===== src/rtl/cla_pkg.sv =====
// -----------------------------------------------------------------------------
// cla_pkg
// Shared constants for the carry-look-ahead operand stage and its FIFO.
//   CLA_N          default operand width
//   CLA_SLICE_W    width of one carry-look-ahead slice in the downstream adder
//   CLA_FIFO_DEPTH depth of the operand FIFO
//   CLA_CNT_W      width of the FIFO occupancy counter (holds 0..CLA_FIFO_DEPTH)
//   CLA_TXN_W      width of the optional output-transfer counter
// Helper:
//   cla_ptr_next   advance a FIFO pointer, wrapping modulo the FIFO depth
// -----------------------------------------------------------------------------
package cla_pkg;

    localparam int CLA_N          = 16;
    localparam int CLA_SLICE_W    = 4;
    localparam int CLA_FIFO_DEPTH = 2;
    localparam int CLA_CNT_W      = 2;
    localparam int CLA_TXN_W      = 16;

    // With a depth of two a pointer is one bit, so advancing is a toggle.
    function automatic logic cla_ptr_next(input logic ptr);
        return ~ptr;
    endfunction

endpackage


===== src/rtl/cla_operand_fifo.sv =====
// -----------------------------------------------------------------------------
// cla_operand_fifo
// Two-entry in-order FIFO holding packed operand pairs for the CLA stage.
// The head entry is presented combinationally from the storage registers and
// forced to zero while the FIFO is empty.
// Ports:
//   clk      in   clock, rising edge
//   rst_n    in   asynchronous active-low reset (clears pointers, count, data)
//   push_i   in   write wdata_i (ignored when full)
//   wdata_i  in   W-bit entry to write
//   pop_i    in   remove the head entry (ignored when empty)
//   rdata_o  out  head entry, zero when empty
//   empty_o  out  FIFO holds no entries
//   full_o   out  FIFO holds CLA_FIFO_DEPTH entries
// -----------------------------------------------------------------------------
module cla_operand_fifo
    import cla_pkg::*;
#(
    parameter int W = 2 * CLA_N
) (
    input  logic         clk,
    input  logic         rst_n,
    input  logic         push_i,
    input  logic [W-1:0] wdata_i,
    input  logic         pop_i,
    output logic [W-1:0] rdata_o,
    output logic         empty_o,
    output logic         full_o
);

    logic [W-1:0]           mem_q [0:CLA_FIFO_DEPTH-1];
    logic                   wr_ptr_q;
    logic                   wr_ptr_d;
    logic                   rd_ptr_q;
    logic                   rd_ptr_d;
    logic [CLA_CNT_W-1:0]   count_q;
    logic [CLA_CNT_W-1:0]   count_d;
    logic                   push_ok_s;
    logic                   pop_ok_s;

    assign empty_o   = (count_q == CLA_CNT_W'(0));
    assign full_o    = (count_q == CLA_CNT_W'(CLA_FIFO_DEPTH));
    assign push_ok_s = push_i & ~full_o;
    assign pop_ok_s  = pop_i & ~empty_o;

    // Pointer and occupancy next-state.
    always_comb begin
        wr_ptr_d = wr_ptr_q;
        rd_ptr_d = rd_ptr_q;
        count_d  = count_q;
        if (push_ok_s) begin
            wr_ptr_d = cla_ptr_next(wr_ptr_q);
        end else begin
            wr_ptr_d = wr_ptr_q;
        end
        if (pop_ok_s) begin
            rd_ptr_d = cla_ptr_next(rd_ptr_q);
        end else begin
            rd_ptr_d = rd_ptr_q;
        end
        case ({push_ok_s, pop_ok_s})
            2'b10:   count_d = count_q + CLA_CNT_W'(1);
            2'b01:   count_d = count_q - CLA_CNT_W'(1);
            default: count_d = count_q;
        endcase
    end

    // Pointer, occupancy and storage registers.
    always_ff @(posedge clk or negedge rst_n) begin
        if (!rst_n) begin
            wr_ptr_q <= 1'b0;
            rd_ptr_q <= 1'b0;
            count_q  <= CLA_CNT_W'(0);
            for (int i = 0; i < CLA_FIFO_DEPTH; i++) begin
                mem_q[i] <= '0;
            end
        end else begin
            wr_ptr_q <= wr_ptr_d;
            rd_ptr_q <= rd_ptr_d;
            count_q  <= count_d;
            if (push_ok_s) begin
                mem_q[wr_ptr_q] <= wdata_i;
            end
        end
    end

    // Head presentation; an empty FIFO shows zero rather than a stale entry.
    always_comb begin
        if (empty_o) begin
            rdata_o = '0;
        end else begin
            rdata_o = mem_q[rd_ptr_q];
        end
    end

endmodule


===== src/rtl/cla_operand_stage.sv =====
// -----------------------------------------------------------------------------
// cla_operand_stage
// Buffers operand pairs in a 2-entry FIFO, presents the head pair to an
// external combinational carry-look-ahead adder and registers the adder
// result behind a valid/ready output handshake with a sticky carry-out flag.
// Parameters:
//   N  operand width, a multiple of 4
//   M  number of 4-bit slices in the downstream adder, equal to N/4
// Ports:
//   clk        in   clock, rising edge
//   rst_n      in   asynchronous active-low reset
//   in_valid   in   operand pair offered
//   in_ready   out  stage can accept a pair (FIFO not full)
//   in_a/in_b  in   N-bit operands
//   add_a/b    out  head operands to the adder, zero when FIFO empty
//   add_sum    in   N+1-bit adder result, bit N is carry-out
//   out_valid  out  registered result available
//   out_ready  in   consumer accepts the result
//   out_sum    out  registered N+1-bit result
//   out_ovf    out  sticky carry-out flag, cleared only by reset
//   txn_count  out  16-bit output-transfer counter, present only when the
//                   macro CLA_STAGE_TXN_COUNT_EN is defined
// -----------------------------------------------------------------------------
module cla_operand_stage
    import cla_pkg::*;
#(
    parameter int N = CLA_N,
    parameter int M = N / CLA_SLICE_W
) (
    input  logic                 clk,
    input  logic                 rst_n,
    input  logic                 in_valid,
    output logic                 in_ready,
    input  logic [N-1:0]         in_a,
    input  logic [N-1:0]         in_b,
    output logic [N-1:0]         add_a,
    output logic [N-1:0]         add_b,
    input  logic [N:0]           add_sum,
    output logic                 out_valid,
    input  logic                 out_ready,
    output logic [N:0]           out_sum,
    output logic                 out_ovf
`ifdef CLA_STAGE_TXN_COUNT_EN
    ,
    output logic [CLA_TXN_W-1:0] txn_count
`endif
);

    // Operand width as seen by the adder slices. Every path below is sized
    // from it, so a parameter set with M != N/4 shows up as width mismatches.
    localparam int OP_W = M * CLA_SLICE_W;

    logic                  fifo_push_s;
    logic                  fifo_empty_s;
    logic                  fifo_full_s;
    logic [2*OP_W-1:0]     fifo_rdata_s;
    logic                  issue_s;

    logic                  out_valid_q;
    logic                  out_valid_d;
    logic [N:0]            out_sum_q;
    logic [N:0]            out_sum_d;
    logic                  out_ovf_q;
    logic                  out_ovf_d;

    // in_ready comes straight from the registered FIFO count, never from in_valid.
    assign in_ready    = ~fifo_full_s;
    assign fifo_push_s = in_valid & ~fifo_full_s;

    // A pair pushed into an empty FIFO is not issued on the same edge because
    // fifo_empty_s still reflects the pre-edge occupancy.
    assign issue_s = ~fifo_empty_s & (~out_valid_q | out_ready);

    cla_operand_fifo #(
        .W (2 * OP_W)
    ) u_fifo (
        .clk     (clk),
        .rst_n   (rst_n),
        .push_i  (fifo_push_s),
        .wdata_i ({in_a, in_b}),
        .pop_i   (issue_s),
        .rdata_o (fifo_rdata_s),
        .empty_o (fifo_empty_s),
        .full_o  (fifo_full_s)
    );

    assign add_a = fifo_rdata_s[2*OP_W-1:OP_W];
    assign add_b = fifo_rdata_s[OP_W-1:0];

    // Result register next-state: load on issue, drop valid once consumed.
    always_comb begin
        out_valid_d = out_valid_q;
        out_sum_d   = out_sum_q;
        out_ovf_d   = out_ovf_q;
        if (issue_s) begin
            out_valid_d = 1'b1;
            out_sum_d   = add_sum;
            out_ovf_d   = out_ovf_q | add_sum[N];
        end else if (out_ready) begin
            out_valid_d = 1'b0;
        end else begin
            out_valid_d = out_valid_q;
        end
    end

    // Result, valid and sticky overflow registers.
    always_ff @(posedge clk or negedge rst_n) begin
        if (!rst_n) begin
            out_valid_q <= 1'b0;
            out_sum_q   <= '0;
            out_ovf_q   <= 1'b0;
        end else begin
            out_valid_q <= out_valid_d;
            out_sum_q   <= out_sum_d;
            out_ovf_q   <= out_ovf_d;
        end
    end

    assign out_valid = out_valid_q;
    assign out_sum   = out_sum_q;
    assign out_ovf   = out_ovf_q;

`ifdef CLA_STAGE_TXN_COUNT_EN
    logic [CLA_TXN_W-1:0] txn_count_q;
    logic [CLA_TXN_W-1:0] txn_count_d;

    // Count completed output transfers; wraps naturally at the counter width.
    always_comb begin
        if (out_valid_q & out_ready) begin
            txn_count_d = txn_count_q + CLA_TXN_W'(1);
        end else begin
            txn_count_d = txn_count_q;
        end
    end

    // Transfer counter register.
    always_ff @(posedge clk or negedge rst_n) begin
        if (!rst_n) begin
            txn_count_q <= CLA_TXN_W'(0);
        end else begin
            txn_count_q <= txn_count_d;
        end
    end

    assign txn_count = txn_count_q;
`endif

endmodule


===== config.mk =====
export PLATFORM = asap7
export DESIGN_NAME = cla_operand_stage
export DESIGN_NICKNAME = d
export VERILOG_FILES = /design/src/rtl/cla_pkg.sv /design/src/rtl/cla_operand_fifo.sv /design/src/rtl/cla_operand_stage.sv
export SDC_FILE = /design/constraint.sdc
export NUM_CORES = 1
export LEC_CHECK = 0
export BUFFER_PORTS_ARGS = -buffer_cell BUFx4_ASAP7_75t_R
export CORE_UTILIZATION = 60
export CORNER = TC
export CTS_CLUSTER_SIZE = 8
export DETAILED_ROUTE_END_ITERATION = 8
export PLACE_DENSITY = 0.86
export SYNTH_ARGS = -nofsm -noshare
export SYNTH_HDL_FRONTEND = slang
export SYNTH_HIERARCHICAL = 1
export SYNTH_MINIMUM_KEEP_SIZE = 0
export SYNTH_SLANG_ARGS = --single-unit

===== constraint.sdc =====
# times in ps, capacitances in fF
create_clock -name clk -period 930 [get_ports clk]
set_clock_uncertainty 20 [all_clocks]
set_input_delay 186 -clock clk [delete_from_list [all_inputs] [get_ports clk]]
set_output_delay 186 -clock clk [all_outputs]
set_load 2 [all_outputs]

## Word-level counts from Yosys, hierarchy flattened

Cells that the tools add are included.

- Shift operators: 0
- Divide/modulo/power cells: 0
- Mux-type cells: 10
- Add/sub/neg operators: 2
- Magnitude comparators: 3
- Reduce and logical (&&, ||, !) cells: 4
- Multipliers: 0
- Bitwise operators: 13
- Equal/unequal tests: 3

Operator list:

| operator | count |
|---|---|
| $mux W32 | 5 |
| $bwmux W64 | 1 |
| $demux W32 S1 | 1 |
| $not A1 Y1 | 5 |
| $and A1 B1 Y1 | 4 |
| $eq A2 B2 Y1 const B | 2 |
| $ge A2 B2 Y1 const B | 2 |
| $not A1 Y2 | 2 |
| $pmux W2 S2 | 1 |
| $reduce_bool A2 Y1 | 2 |
| $add A2 B1 Y2 const B | 1 |
| $eq A2 B1 Y1 const B | 1 |
| $logic_not A2 Y1 | 1 |
| $lt A2 B1 Y1 const B | 1 |
| $mux W1 | 2 |
| $or A1 B1 Y1 | 2 |
| $sub A2 B1 Y2 const B | 1 |
| $logic_and A1 B1 Y1 | 1 |

- Word-level logic and storage cells: 43
- Memory bits (read-only): 0
- Input port bits: 53
- Output and inout bits: 52
- Flip-flop bits (word level): 87
- Memories kept: 0
- Bits in latches: 0
- Memory bits (writable): 0

## Depth between registers and ports, before layout

Gate-level depths: netlist of the first run.

- Depth in word-level cells: 6
- Mapped depth: 10
- Mapped depth without buffers: 8

## By module

The synthesis of the first run kept the hierarchy.

By module, submodules not included:

| module | cells each | sequential area each (µm²) | instances | area an instance (µm²) |
|---|---|---|---|---|
| cla_operand_fifo | 341 | 25.777 | 1 | 50.870 |
| cla_operand_stage | 83 | 7.203 | 1 | 12.466 |

## Least setup slack after synthesis of the first run

No wires, ideal clock.

- Path type: reg-to-output
- Start: register u_fifo.count_q[0]
- End: output add_a[10]
- Stages on the path, launching flop included: 4
- Data required time: 724.0 ps
- Data arrival time: 182.8 ps
- Setup slack: 541.2 ps
- Buffers on the path: 1
- Path through: DFFASRHQNx1 > NAND2x1 > BUFx2 > OA211x2

- Cells in the longest elaborated chain, start to end: 2

Ends and longest elaborated chain:

| item | line | source |
|---|---|---|
| start: declaration | cla_operand_fifo.sv:36 | `logic [CLA_CNT_W-1:0] count_q;` |
| start signal: assignment | cla_operand_fifo.sv:80 | `count_q <= count_d;` |
| $logic_not A2 Y1 | cla_operand_fifo.sv:41 | `assign empty_o = (count_q == CLA_CNT_W'(0));` |
| $mux W32 | cla_operand_fifo.sv:89 | `if (empty_o) begin` |
| end: declaration | cla_operand_stage.sv:36 | `output logic [N-1:0] add_a,` |

Every way passes these cells.

## Worst setup path after layout of the first run

- Start: register u_fifo.rd_ptr_q
- End: output add_b[8]

- Cells in the longest elaborated chain, start to end: 5

Ends and longest elaborated chain:

| item | line | source |
|---|---|---|
| start: declaration | cla_operand_fifo.sv:34 | `logic rd_ptr_q;` |
| start signal: assignment | cla_operand_fifo.sv:79 | `rd_ptr_q <= rd_ptr_d;` |
| $not A1 Y2 (not written as such) | cla_operand_fifo.sv:92 | `rdata_o = mem_q[rd_ptr_q];` |
| $mux W32 (not written as such) (3 in series) | cla_operand_fifo.sv:92 |  |
| $mux W32 | cla_operand_fifo.sv:89 |  |
| end: declaration | cla_operand_stage.sv:37 | `output logic [N-1:0] add_b,` |

Every way passes these cells. The select of a mux whose other input is x is not followed.

==> results by group, run 1 <==
Status
  • Status: finished, final reports clean

Die
  • Die area: 151 µm²
  • Initial core utilization: 0.621
  • Die Y: 12.3 µm
  • Io pins: 105
  • Die W: 12.3 µm
  • # rows: 37
  • Core region area: 102 µm²

Routing
  • DR iter-0 viols: 104
  • DRT M2 WL: 406 µm
  • WL M3: 559 µm
  • DR WL/cell: 1.72 µm
  • Detailed Route WL: 1.17 mm
  • 1st-pass router iterations: 4
  • DRC Markers: 0
  • DR WL M4: 126 µm
  • Total number of vias: 4376
  • Via/cell ratio: 6.45
  • Antenna Nets Post-Route: 0

Power and ir drop
  • Sw power: 0.236 mW
  • Pwr per Cell Area: 8380 nW/µm²
  • Worst VDD drop: 3160 µV
  • Final Power: 0.655 mW
  • Combinational power share: 0.538
  • P_leak: 52.0 nW
  • Register share of total power: 0.360
  • Pint: 0.419 mW
  • Clock power frac: 0.102
  • Sw frac: 0.360

Global route
  • Largest net degree at the start of global routing: 88
  • Grt ovf: 0
  • Vias in the first global route: 4142
  • Total track usage: 0.0965
  • Global-route wire length before repair: 1.90 mm

Final layout
  • Final nets: 652
  • Ant. Diodes: 0
  • Fillcell total: 521
  • Area growth syn-to-layout: 23.5%
  • Final Core Density: 0.767
  • Share of layout cells above drive strength 1: 0.377

Run
  • Max-Cap Viols: 0

Setup path
  • Peak fanout along the critical path: 39
  • Crit-path slowest cell: DFFASRHQNx1
  • FF-to-FF setup slack: 433 ps
  • Critical path required time: 724 ps
  • Endpoint type of the worst setup path: output pin
  • CP peak stage delay: 158 ps
  • Worst Path Class, Setup: reg -> out
  • R2R Path End: u_fifo/count_q[0]
  • Cells on worst reg2reg path: 6
  • Cell Chain, Critical Path: BUFx3, NAND2x1, OA211x2, BUFx4
  • Reg2reg start: u_fifo/count_q[0]
  • CP arrival: 409 ps
  • Critical path startpoint category: flop

Placed design
  • Detail Placement HPWL: 799 µm
  • Number of I/O port buffers: 104
  • Routability cong.: 0.526

Clocking
  • Cts bufs inserted: 9
  • CTS root buf: BUFx2
  • PostCTS Resize Cnt: 0
  • CTS clk-pin slew, worst paths: 40 ps
  • CTS sink cnt: 87
  • Hold_buf cts: 0
  • CTS Buffer Depth: 2
  • TritonCTS clock tree: done
  • Number of H-tree levels: 3
  • Setup bufs post-CTS: 0
  • Clock Latency Late Sink: 67 ps

STA
  • WHS: 44.7 ps
  • Max-slew headroom: 0.263
  • Fin crit share: 0.662
  • Final TNS setup: 0 ps
  • Least-Margin Pin Slew: 236 ps
  • Endpoints failing setup: 0
  • Fin. Hold Viols: 0
  • Tmin final: 615 ps
  • Max-slew violations: 0
  • RSZ-0062 raised after global routing: false
  • Max Fclk: 1620 MHz

Synthesis
  • Synth top area share: 0.521
  • Synthesized area: 63.3 µm²
  • Dominant cells by area after synthesis: DFFASRHQNx1 52%, NAND2x1 8.8%, OA21x2 7.9%
  • Yosys top cell by area: DFFASRHQNx1
  • Synth Instances: 424
  • Post-synthesis register bit count: 87
  • Distinct cells, synth: 26
  • Avg Inst Size Synth: 0.149 µm²
  • Syn. warnings: 33
  • Post-synthesis sequential area ratio: 0.521

Min path
  • Hold Path Sink: out_valid
  • Hold depth: 1
  • Hold Crit Start: out_valid
  • Hold Path Class: reg -> reg
## sequential cells by signal (all words and copies together), names as in the netlist
register	flops
out_ovf	1
out_sum	17
out_valid	1
u_fifo/count_q	2
u_fifo/mem_q	64
u_fifo/rd_ptr_q	1
u_fifo/wr_ptr_q	1
## layout make-up
type / count / area [µm²] / share of cell area
flip-flops and latches: 87 / 33.0 / 0.422
tie cells: 87 / 3.81 / 0.0486
clock inverters: 1 / 0.0729 / 0.000932
inverters: 59 / 2.61 / 0.0334
repair buffers: 107 / 10.9 / 0.139
clock buffers: 15 / 1.66 / 0.0212
well taps: 74 / 2.16 / 0.0276
multi-input cells: 248 / 24.1 / 0.308
## worst max path at each step
stage / to / start / slack, ps / cells after the start
floorplan: add_a[10] / u_fifo/count_q[0] / 541 / 3
global placement: add_a[15] / u_fifo/rd_ptr_q / 401 / 4
detailed placement: add_b[5] / u_fifo/rd_ptr_q / 395 / 4
CTS: add_b[5] / u_fifo/rd_ptr_q / 314 / 4
global route: add_b[9] / u_fifo/rd_ptr_q / 296 / 4
finish: add_b[8] / u_fifo/rd_ptr_q / 315 / 4
## synth_stat cells, drive strengths merged
library cell and n:
DFFASRHQN 87, NAND2 65, INV 59, OA21 49, AO21 38, NOR2 34, OA211 34, BUF 28
OR3 17, AND2 4, OAI21 2, TIEHI 2, AND3 1, AO211 1, OR2 1, XNOR2 1
XOR2 1
## logic make-up (layout without fill, tap and decap cells)
group                  after synthesis  after routing  synth area share
AO/OA/AOI/OAI                      124            124             0.204
XOR/XNOR                             2              2           0.00506
buffers and inverters               87            182            0.0978
flip-flops                          87             87             0.521
other                                2             87           0.00138
AND/OR/NAND/NOR                    122            122             0.171
## power groups by stage
stage | sequential [mW] | combinational, mW | clock, mW
floorplan | 0.229 | 0.281 | 0
global placement | 0.239 | 0.348 | 0
detailed placement | 0.240 | 0.353 | 0
CTS | 0.236 | 0.355 | 0.0669
global route | 0.239 | 0.369 | 0.0708
finish | 0.236 | 0.353 | 0.0669
## critical path: cells and delay by family, from the launching register on
family / cells / cell delay, ps
flip-flops: 1 / 158
buffers and inverters: 2 / 118
AO/OA/AOI/OAI: 1 / 41
AND/OR/NAND/NOR: 1 / 16
## per-stage QoR
step                      cells  area [µm²]  setup WS [ps]
after detailed placement    662        76.5            395
final                       678        78.2            315
after global placement      662        76.5            401
after CTS                   678        78.2            314
after global routing        678        78.2            296
after floorplan             509        67.1            541
## metal layers
layer,GRT usage,part of all wire
M7,0,0
M6,0,0
M5,0.0454,0.064
M4,0.0356,0.11
M3,0.183,0.48
M2,0.216,0.35
## layout by cell type (no fill, tap or decap)
| cell | count |
|---|---|
| BUFx4 | 104 |
| DFFASRHQNx1 | 87 |
| TIEHIx1 | 87 |
| NAND2x1 | 64 |
| INVx1 | 58 |
| OA21x2 | 49 |
| OA211x2 | 34 |
| NOR2x1 | 32 |
| AO21x1 | 28 |
| OR3x1 | 17 |
| BUFx2 | 10 |
| AO21x2 | 10 |
| AND2x2 | 4 |
| BUFx8 | 3 |
| BUFx3 | 3 |
| NOR2x2 | 2 |
| OAI21x1 | 2 |
| BUFx10 | 2 |
| INVx3 | 2 |
| NAND2x2 | 1 |
| AO211x2 | 1 |
| XOR2x2 | 1 |
| XNOR2x2 | 1 |
| AND3x1 | 1 |
| OR2x2 | 1 |
No activity file was read; power rests on OpenSTA's default activity.
==> inputs of run 2 (changes only) <==
--- a/config.mk
+++ b/config.mk
@@ -6,11 +6,11 @@
 export NUM_CORES = 1
 export LEC_CHECK = 0
 export BUFFER_PORTS_ARGS = -buffer_cell BUFx4_ASAP7_75t_R
-export CORE_UTILIZATION = 60
+export CORE_UTILIZATION = 56
 export CORNER = TC
 export CTS_CLUSTER_SIZE = 8
 export DETAILED_ROUTE_END_ITERATION = 8
-export PLACE_DENSITY = 0.86
+export PLACE_DENSITY = 0.81
 export SYNTH_ARGS = -nofsm -noshare
 export SYNTH_HDL_FRONTEND = slang
 export SYNTH_HIERARCHICAL = 1
==> constraint.sdc (replaced) <==
# times in ps, capacitances in fF
create_clock -name clk -period 580 [get_ports clk]
set_clock_uncertainty 20 [all_clocks]
set_input_delay 116 -clock clk [delete_from_list [all_inputs] [get_ports clk]]
set_output_delay 116 -clock clk [all_outputs]
set_load 2 [all_outputs]
==> results by group, run 2 (synthesized netlist as in run 1, its figures left out) <==
Power and ir drop
  • Pwr per Cell Area: 13200 nW/µm² (was 8380 nW/µm²)
  • Sw power: 0.376 mW (was 0.236 mW)
  • Register share of total power: 0.355 (was 0.360)
  • Combinational power share: 0.557 (was 0.538)
  • P_leak: 51.9 nW (was 52.0 nW)
  • Final Power: 1.04 mW (was 0.655 mW)
  • Worst VDD drop: 5500 µV (was 3160 µV)
  • Sw frac: 0.363 (was 0.360)
  • Clock power frac: 0.088 (was 0.102)
  • Pint: 0.661 mW (was 0.419 mW)

Clocking
  • PostCTS Resize Cnt: 0 (unchanged)
  • CTS sink cnt: 87 (unchanged)
  • CTS clk-pin slew, worst paths: 39 ps (was 40 ps)
  • Setup bufs post-CTS: 0 (unchanged)
  • CTS root buf: BUFx2 (unchanged)
  • Clock Latency Late Sink: 66 ps (was 67 ps)
  • TritonCTS clock tree: done (unchanged)
  • Hold_buf cts: 0 (unchanged)
  • Cts bufs inserted: 9 (unchanged)
  • CTS Buffer Depth: 2 (unchanged)
  • Number of H-tree levels: 3 (unchanged)

STA
  • Max Fclk: 2000 MHz
  • Final TNS setup: 0 ps (unchanged)
  • Tmin final: 500 ps
  • Fin crit share: 0.861
  • Fin. Hold Viols: 0 (unchanged)
  • RSZ-0062 raised after global routing: false (unchanged)
  • WHS: 40.1 ps (was 44.7 ps)
  • Endpoints failing setup: 0 (unchanged)
  • Max-slew violations: 0 (unchanged)
  • Least-Margin Pin Slew: 238 ps (was 236 ps)
  • Max-slew headroom: 0.255 (was 0.263)

Setup path
  • Peak fanout along the critical path: 34 (was 39)
  • Critical path required time: 444 ps (was 724 ps)
  • Worst Path Class, Setup: reg -> out (unchanged)
  • Endpoint type of the worst setup path: output pin (unchanged)
  • Critical path startpoint category: flop (unchanged)
  • CP arrival: 364 ps (was 409 ps)

Final layout
  • Fillcell total: 605 (was 521)
  • Area growth syn-to-layout: 23.6% (was 23.5%)
  • Max reg flops: 64 (unchanged)
  • Most common cell after layout, fill and taps aside: BUFx4 (unchanged)
  • Final nets: 654 (was 652)
  • Share of layout cells above drive strength 1: 0.380 (was 0.377)
  • Ant. Diodes: 0 (unchanged)
  • Most frequent cells in the layout: 104 x BUFx4, 87 x DFFASRHQNx1, 87 x TIEHIx1 (unchanged)
  • Biggest register: u_fifo/mem_q (unchanged)

Global route
  • Largest net degree at the start of global routing: 88 (unchanged)
  • Grt ovf: 0 (unchanged)
  • Global-route wire length before repair: 1.90 mm (unchanged)
  • Vias in the first global route: 4114 (was 4142)
  • Total track usage: 0.0904 (was 0.0965)

Routing
  • DRC Markers: 0 (unchanged)
  • Total number of vias: 4343 (was 4376)
  • Via/cell ratio: 6.35 (was 6.45)
  • Antenna Nets Post-Route: 0 (unchanged)
  • DR iter-0 viols: 127 (was 104)
  • DRT M2 WL: 406 µm (unchanged)
  • WL M3: 568 µm (was 559 µm)
  • DR WL/cell: 1.68 µm (was 1.72 µm)
  • Detailed Route WL: 1.15 mm (was 1.17 mm)
  • DR WL M4: 103 µm (was 126 µm)
  • 1st-pass router iterations: 3 (was 4)

Die
  • Initial core utilization: 0.568 (was 0.621)
  • Die W: 12.6 µm (was 12.3 µm)
  • # rows: 39 (was 37)
  • Die area: 160 µm² (was 151 µm²)
  • Io pins: 105 (unchanged)
  • Die Y: 12.6 µm (was 12.3 µm)
  • Core region area: 111 µm² (was 102 µm²)

Min path
  • Hold Path Class: in -> reg (was reg -> reg)

Placed design
  • Detail Placement HPWL: 778 µm (was 799 µm)
  • Number of I/O port buffers: 104 (unchanged)
  • Routability cong.: 0.532 (was 0.526)

Status
  • Status: finished, final reports clean (unchanged)

Run
  • Max-Cap Viols: 0 (unchanged)
[run 2: layer usage]
metal  track usage  vias up
M7               0        -
M6               0        0
M5          0.0464        2
M4          0.0276       80
M3           0.175      276
M2           0.199     2355
M1               -     1630
[run 2: layout make-up]
type	instances	area [µm²]	share of cell area
Clock buffer	16	1.37	0.0175
Inverter	59	2.61	0.0333
Multi-Input combinational cell	248	24.1	0.308
Sequential cell	87	33.0	0.421
Tap cell	78	2.27	0.0291
Tie cell	87	3.81	0.0486
Timing Repair Buffer	109	11.2	0.143
[run 2: path summary, 6_finish.rpt]
kind,start,end,slack (ps),cells past startpoint
max reg2reg,u_fifo/count_q[0],u_fifo/count_q[0],159,7
min,out_ready,out_valid,40,2
max in group asynchronous,rst_n,u_fifo/mem_q[17],420,1
min in group asynchronous,rst_n,u_fifo/mem_q[55],51,1
max,u_fifo/count_q[0],add_a[15],80,3
min reg2reg,out_ovf,out_ovf,46,2
[run 2: critical path, cell delays in order (launching register included)]
cell         delay (ps)
DFFASRHQNx1          92
NAND2x1              87
OA211x2              80
BUFx4                30
[run 2: power by group through the flow]
| stage | sequential [mW] | combinational (mW) | clock [mW] |
|---|---|---|---|
| after floorplan | 0.368 | 0.450 | 0 |
| after global placement | 0.373 | 0.574 | 0 |
| after detailed placement | 0.375 | 0.579 | 0 |
| after CTS | 0.368 | 0.581 | 0.0914 |
| after global routing | 0.373 | 0.606 | 0.0972 |
| final | 0.368 | 0.577 | 0.0909 |
[run 2: stage by stage]
stage	area, µm²	worst slack (ps)	utilization	instances
after floorplan	67.1	249	-	509
after CTS	78.3	78.8	0.702	684
after detailed placement	76.9	160	0.690	668
after global placement	76.9	163	0.690	668
final	78.3	80.4	0.702	684
after global routing	78.3	62.3	0.702	684
==> inputs of run 3 (changes only) <==
--- a/config.mk
+++ b/config.mk
@@ -6,11 +6,12 @@
 export NUM_CORES = 1
 export LEC_CHECK = 0
 export BUFFER_PORTS_ARGS = -buffer_cell BUFx4_ASAP7_75t_R
-export CORE_UTILIZATION = 56
+export CORE_ASPECT_RATIO = 0.6
+export CORE_UTILIZATION = 50
 export CORNER = TC
 export CTS_CLUSTER_SIZE = 8
 export DETAILED_ROUTE_END_ITERATION = 8
-export PLACE_DENSITY = 0.81
+export PLACE_DENSITY = 0.77
 export SYNTH_ARGS = -nofsm -noshare
 export SYNTH_HDL_FRONTEND = slang
 export SYNTH_HIERARCHICAL = 1
==> constraint.sdc (replaced) <==
# times in ps, capacitances in fF
create_clock -name clk -period 420 [get_ports clk]
set_clock_uncertainty 20 [all_clocks]
set_input_delay 84 -clock clk [delete_from_list [all_inputs] [get_ports clk]]
set_output_delay 84 -clock clk [all_outputs]
set_load 2 [all_outputs]
==> results by group, run 3 (synthesized netlist as in run 1, its figures left out) <==
Global route
  • Vias in the first global route: 3986 (was 4114)
  • Global-route wire length before repair: 1.90 mm (about the same)
  • Total track usage: 0.0833 (was 0.0904)
  • Largest net degree at the start of global routing: 88 (unchanged)
  • Grt ovf: 0 (unchanged)

Setup path
  • Peak fanout along the critical path: 28 (was 34)
  • Critical path required time: 316 ps (was 444 ps)
  • CP peak stage delay: 77 ps (was 92 ps)
  • Endpoint type of the worst setup path: output pin (unchanged)
  • Critical path origin: u_fifo/count_q[1] (was u_fifo/count_q[0])
  • CP arrival: 285 ps (was 364 ps)
  • Cell Chain, Critical Path: NAND2x1, BUFx6f, OA211x2, BUFx4 (was NAND2x1, OA211x2, BUFx4)
  • Critical path startpoint category: flop (unchanged)
  • Crit-path slowest cell: DFFASRHQNx1 (unchanged)
  • Reg2reg start: u_fifo/count_q[1] (was u_fifo/count_q[0])
  • Worst Path Class, Setup: reg -> out (unchanged)

Power and ir drop
  • Register share of total power: 0.343 (was 0.355)
  • P_leak: 53.7 nW (was 51.9 nW)
  • Sw power: 0.533 mW (was 0.376 mW)
  • Pwr per Cell Area: 18800 nW/µm² (was 13200 nW/µm²)
  • Pint: 0.953 mW (was 0.661 mW)
  • Clock power frac: 0.110 (was 0.088)
  • Worst VDD drop: 4590 µV (was 5500 µV)
  • Sw frac: 0.359 (was 0.363)
  • Combinational power share: 0.547 (was 0.557)

Die
  • Core region area: 121 µm² (was 111 µm²)
  • Initial core utilization: 0.523 (was 0.568)
  • Die W: 16.5 µm (was 12.6 µm)
  • Die Y: 10.7 µm (was 12.6 µm)
  • Die area: 177 µm² (was 160 µm²)
  • Io pins: 105 (unchanged)
  • # rows: 31 (was 39)

Final layout
  • Most frequent cells in the layout: 113 x BUFx4, 87 x DFFASRHQNx1, 87 x TIEHIx1 (was 104 x BUFx4, 87 x DFFASRHQNx1, 87 x TIEHIx1)
  • Max reg flops: 64 (unchanged)
  • Final nets: 660 (was 654)
  • Most common cell after layout, fill and taps aside: BUFx4 (unchanged)
  • Share of layout cells above drive strength 1: 0.386 (was 0.380)
  • Ant. Diodes: 0 (unchanged)
  • Fillcell total: 668 (was 605)
  • Biggest register: u_fifo/mem_q (unchanged)
  • Post-route insts no fill: 674 (was 684)
  • Area growth syn-to-layout: 24.7% (was 23.6%)

Status
  • Status: finished, final reports clean (unchanged)

STA
  • Max Fclk: 2570 MHz
  • Max-slew violations: 0 (unchanged)
  • Least-Margin Pin Slew: 313 ps (was 238 ps)
  • PnR worst setup slack: 31.1 ps (was 80.4 ps)
  • WHS: 7.35 ps (was 40.1 ps)
  • Fin crit share: 0.926
  • RSZ-0062 raised after global routing: false (unchanged)
  • Endpoints failing setup: 0 (unchanged)
  • Fin. Hold Viols: 0 (unchanged)
  • Final TNS setup: 0 ps (unchanged)
  • Max-slew headroom: 0.0209 (was 0.255)
  • Tmin final: 389 ps

Routing
  • Via/cell ratio: 6.56 (was 6.35)
  • DR WL M4: 145 µm (was 103 µm)
  • WL M3: 537 µm (was 568 µm)
  • DR WL/cell: 1.80 µm (was 1.68 µm)
  • DRT M2 WL: 471 µm (was 406 µm)
  • 1st-pass router iterations: 3 (unchanged)
  • Detailed Route WL: 1.21 mm (was 1.15 mm)
  • Total number of vias: 4421 (was 4343)
  • DRC Markers: 0 (unchanged)
  • Antenna Nets Post-Route: 0 (unchanged)
  • DR iter-0 viols: 122 (was 127)

Min path
  • Hold Path Class: in -> async (was in -> reg)

Clocking
  • CTS sink cnt: 87 (unchanged)
  • CTS Buffer Depth: 2 (unchanged)
  • Hold_buf cts: 0 (unchanged)
  • Clock Latency Late Sink: 64 ps (was 66 ps)
  • Cts bufs inserted: 9 (unchanged)
  • CTS clk-pin slew, worst paths: 26 ps (was 39 ps)
  • TritonCTS clock tree: done (unchanged)
  • Number of H-tree levels: 3 (unchanged)
  • CTS root buf: BUFx4 (was BUFx2)
  • PostCTS Resize Cnt: 0 (unchanged)

Placed design
  • Number of I/O port buffers: 104 (unchanged)
  • Placed Cells incl. Taps: 655 (was 668)
  • Routability cong.: 0.550 (was 0.532)
  • Detail Placement HPWL: 851 µm (was 778 µm)
  • Worst slack at placement: 64.2 ps (was 160 ps)

Run
  • Max-Cap Viols: 0 (unchanged)
run 3: cell count changes in the layout (fill, tap and decap cells not counted), moves of 2 or more:
cell	change
BUFx4	+9
BUFx3	+5
BUFx2	-14
INVx4	+2
BUFx10	+3
run 3: cell type report:
cell class	instances	area, µm²	area share
clock buffer	13	1.71	0.0216
inverter	59	2.61	0.0330
timing repair buffer	115	11.8	0.149
multi-input combinational	248	24.1	0.305
tap	62	1.81	0.0229
sequential	87	33.0	0.418
tie	87	3.81	0.0482
clock inverter	3	0.248	0.00314
run 3: what timing repair did:
item | 4_1_cts | 5_1_grt
setup buffers | 0 | 3
hold endpoints to repair | 0 | 0
endpoints found under the setup margin | 0 | 8
run 3: metrics by stage:
stage / utilization / power, mW / area (µm²)
floorplan: - / 1.13 / 67.1
global placement: 0.634 / 1.31 / 76.8
detailed placement: 0.634 / 1.32 / 76.8
CTS: 0.650 / 1.49 / 78.7
global route: 0.652 / 1.54 / 79.0
finish: 0.652 / 1.49 / 79.0
run 3: power groups by stage:
stage / clock network (mW) / registers (mW) / logic, mW
6_report: 0.164 / 0.509 / 0.812
5_1_grt: 0.171 / 0.516 / 0.850
4_1_cts: 0.165 / 0.511 / 0.810
3_5_place_dp: 0 / 0.517 / 0.807
3_3_place_gp: 0 / 0.516 / 0.799
2_1_floorplan: 0 / 0.508 / 0.622
run 3: final timing paths:
kind | slack [ps] | to | cells past startpoint
setup / recovery | 31 | add_a[9] | 4
hold / removal | 7 | u_fifo/mem_q[59] | 1
setup reg to reg | 56 | u_fifo/mem_q[8] | 8
hold reg to reg | 46 | out_valid | 1
max in group asynchronous | 271 | out_ovf | 1
min in group clk | 14 | out_valid | 2
run 3: critical path, delay by kind of cell, from the launching register on:
kind	cells	cell delay, ps
compound gates	1	34
buf+inv	2	62
flops	1	77
simple gates	1	42
run 3: per-layer routing:
metal  vias to the layer above  part of all wire  track usage
M1                        1642                 -            -
M2                        2440              0.39        0.202
M3                         271              0.44        0.144
M4                          68              0.12       0.0405
M5                           0             0.049       0.0272
M6                           0                 0            0
M7                           -                 0            0
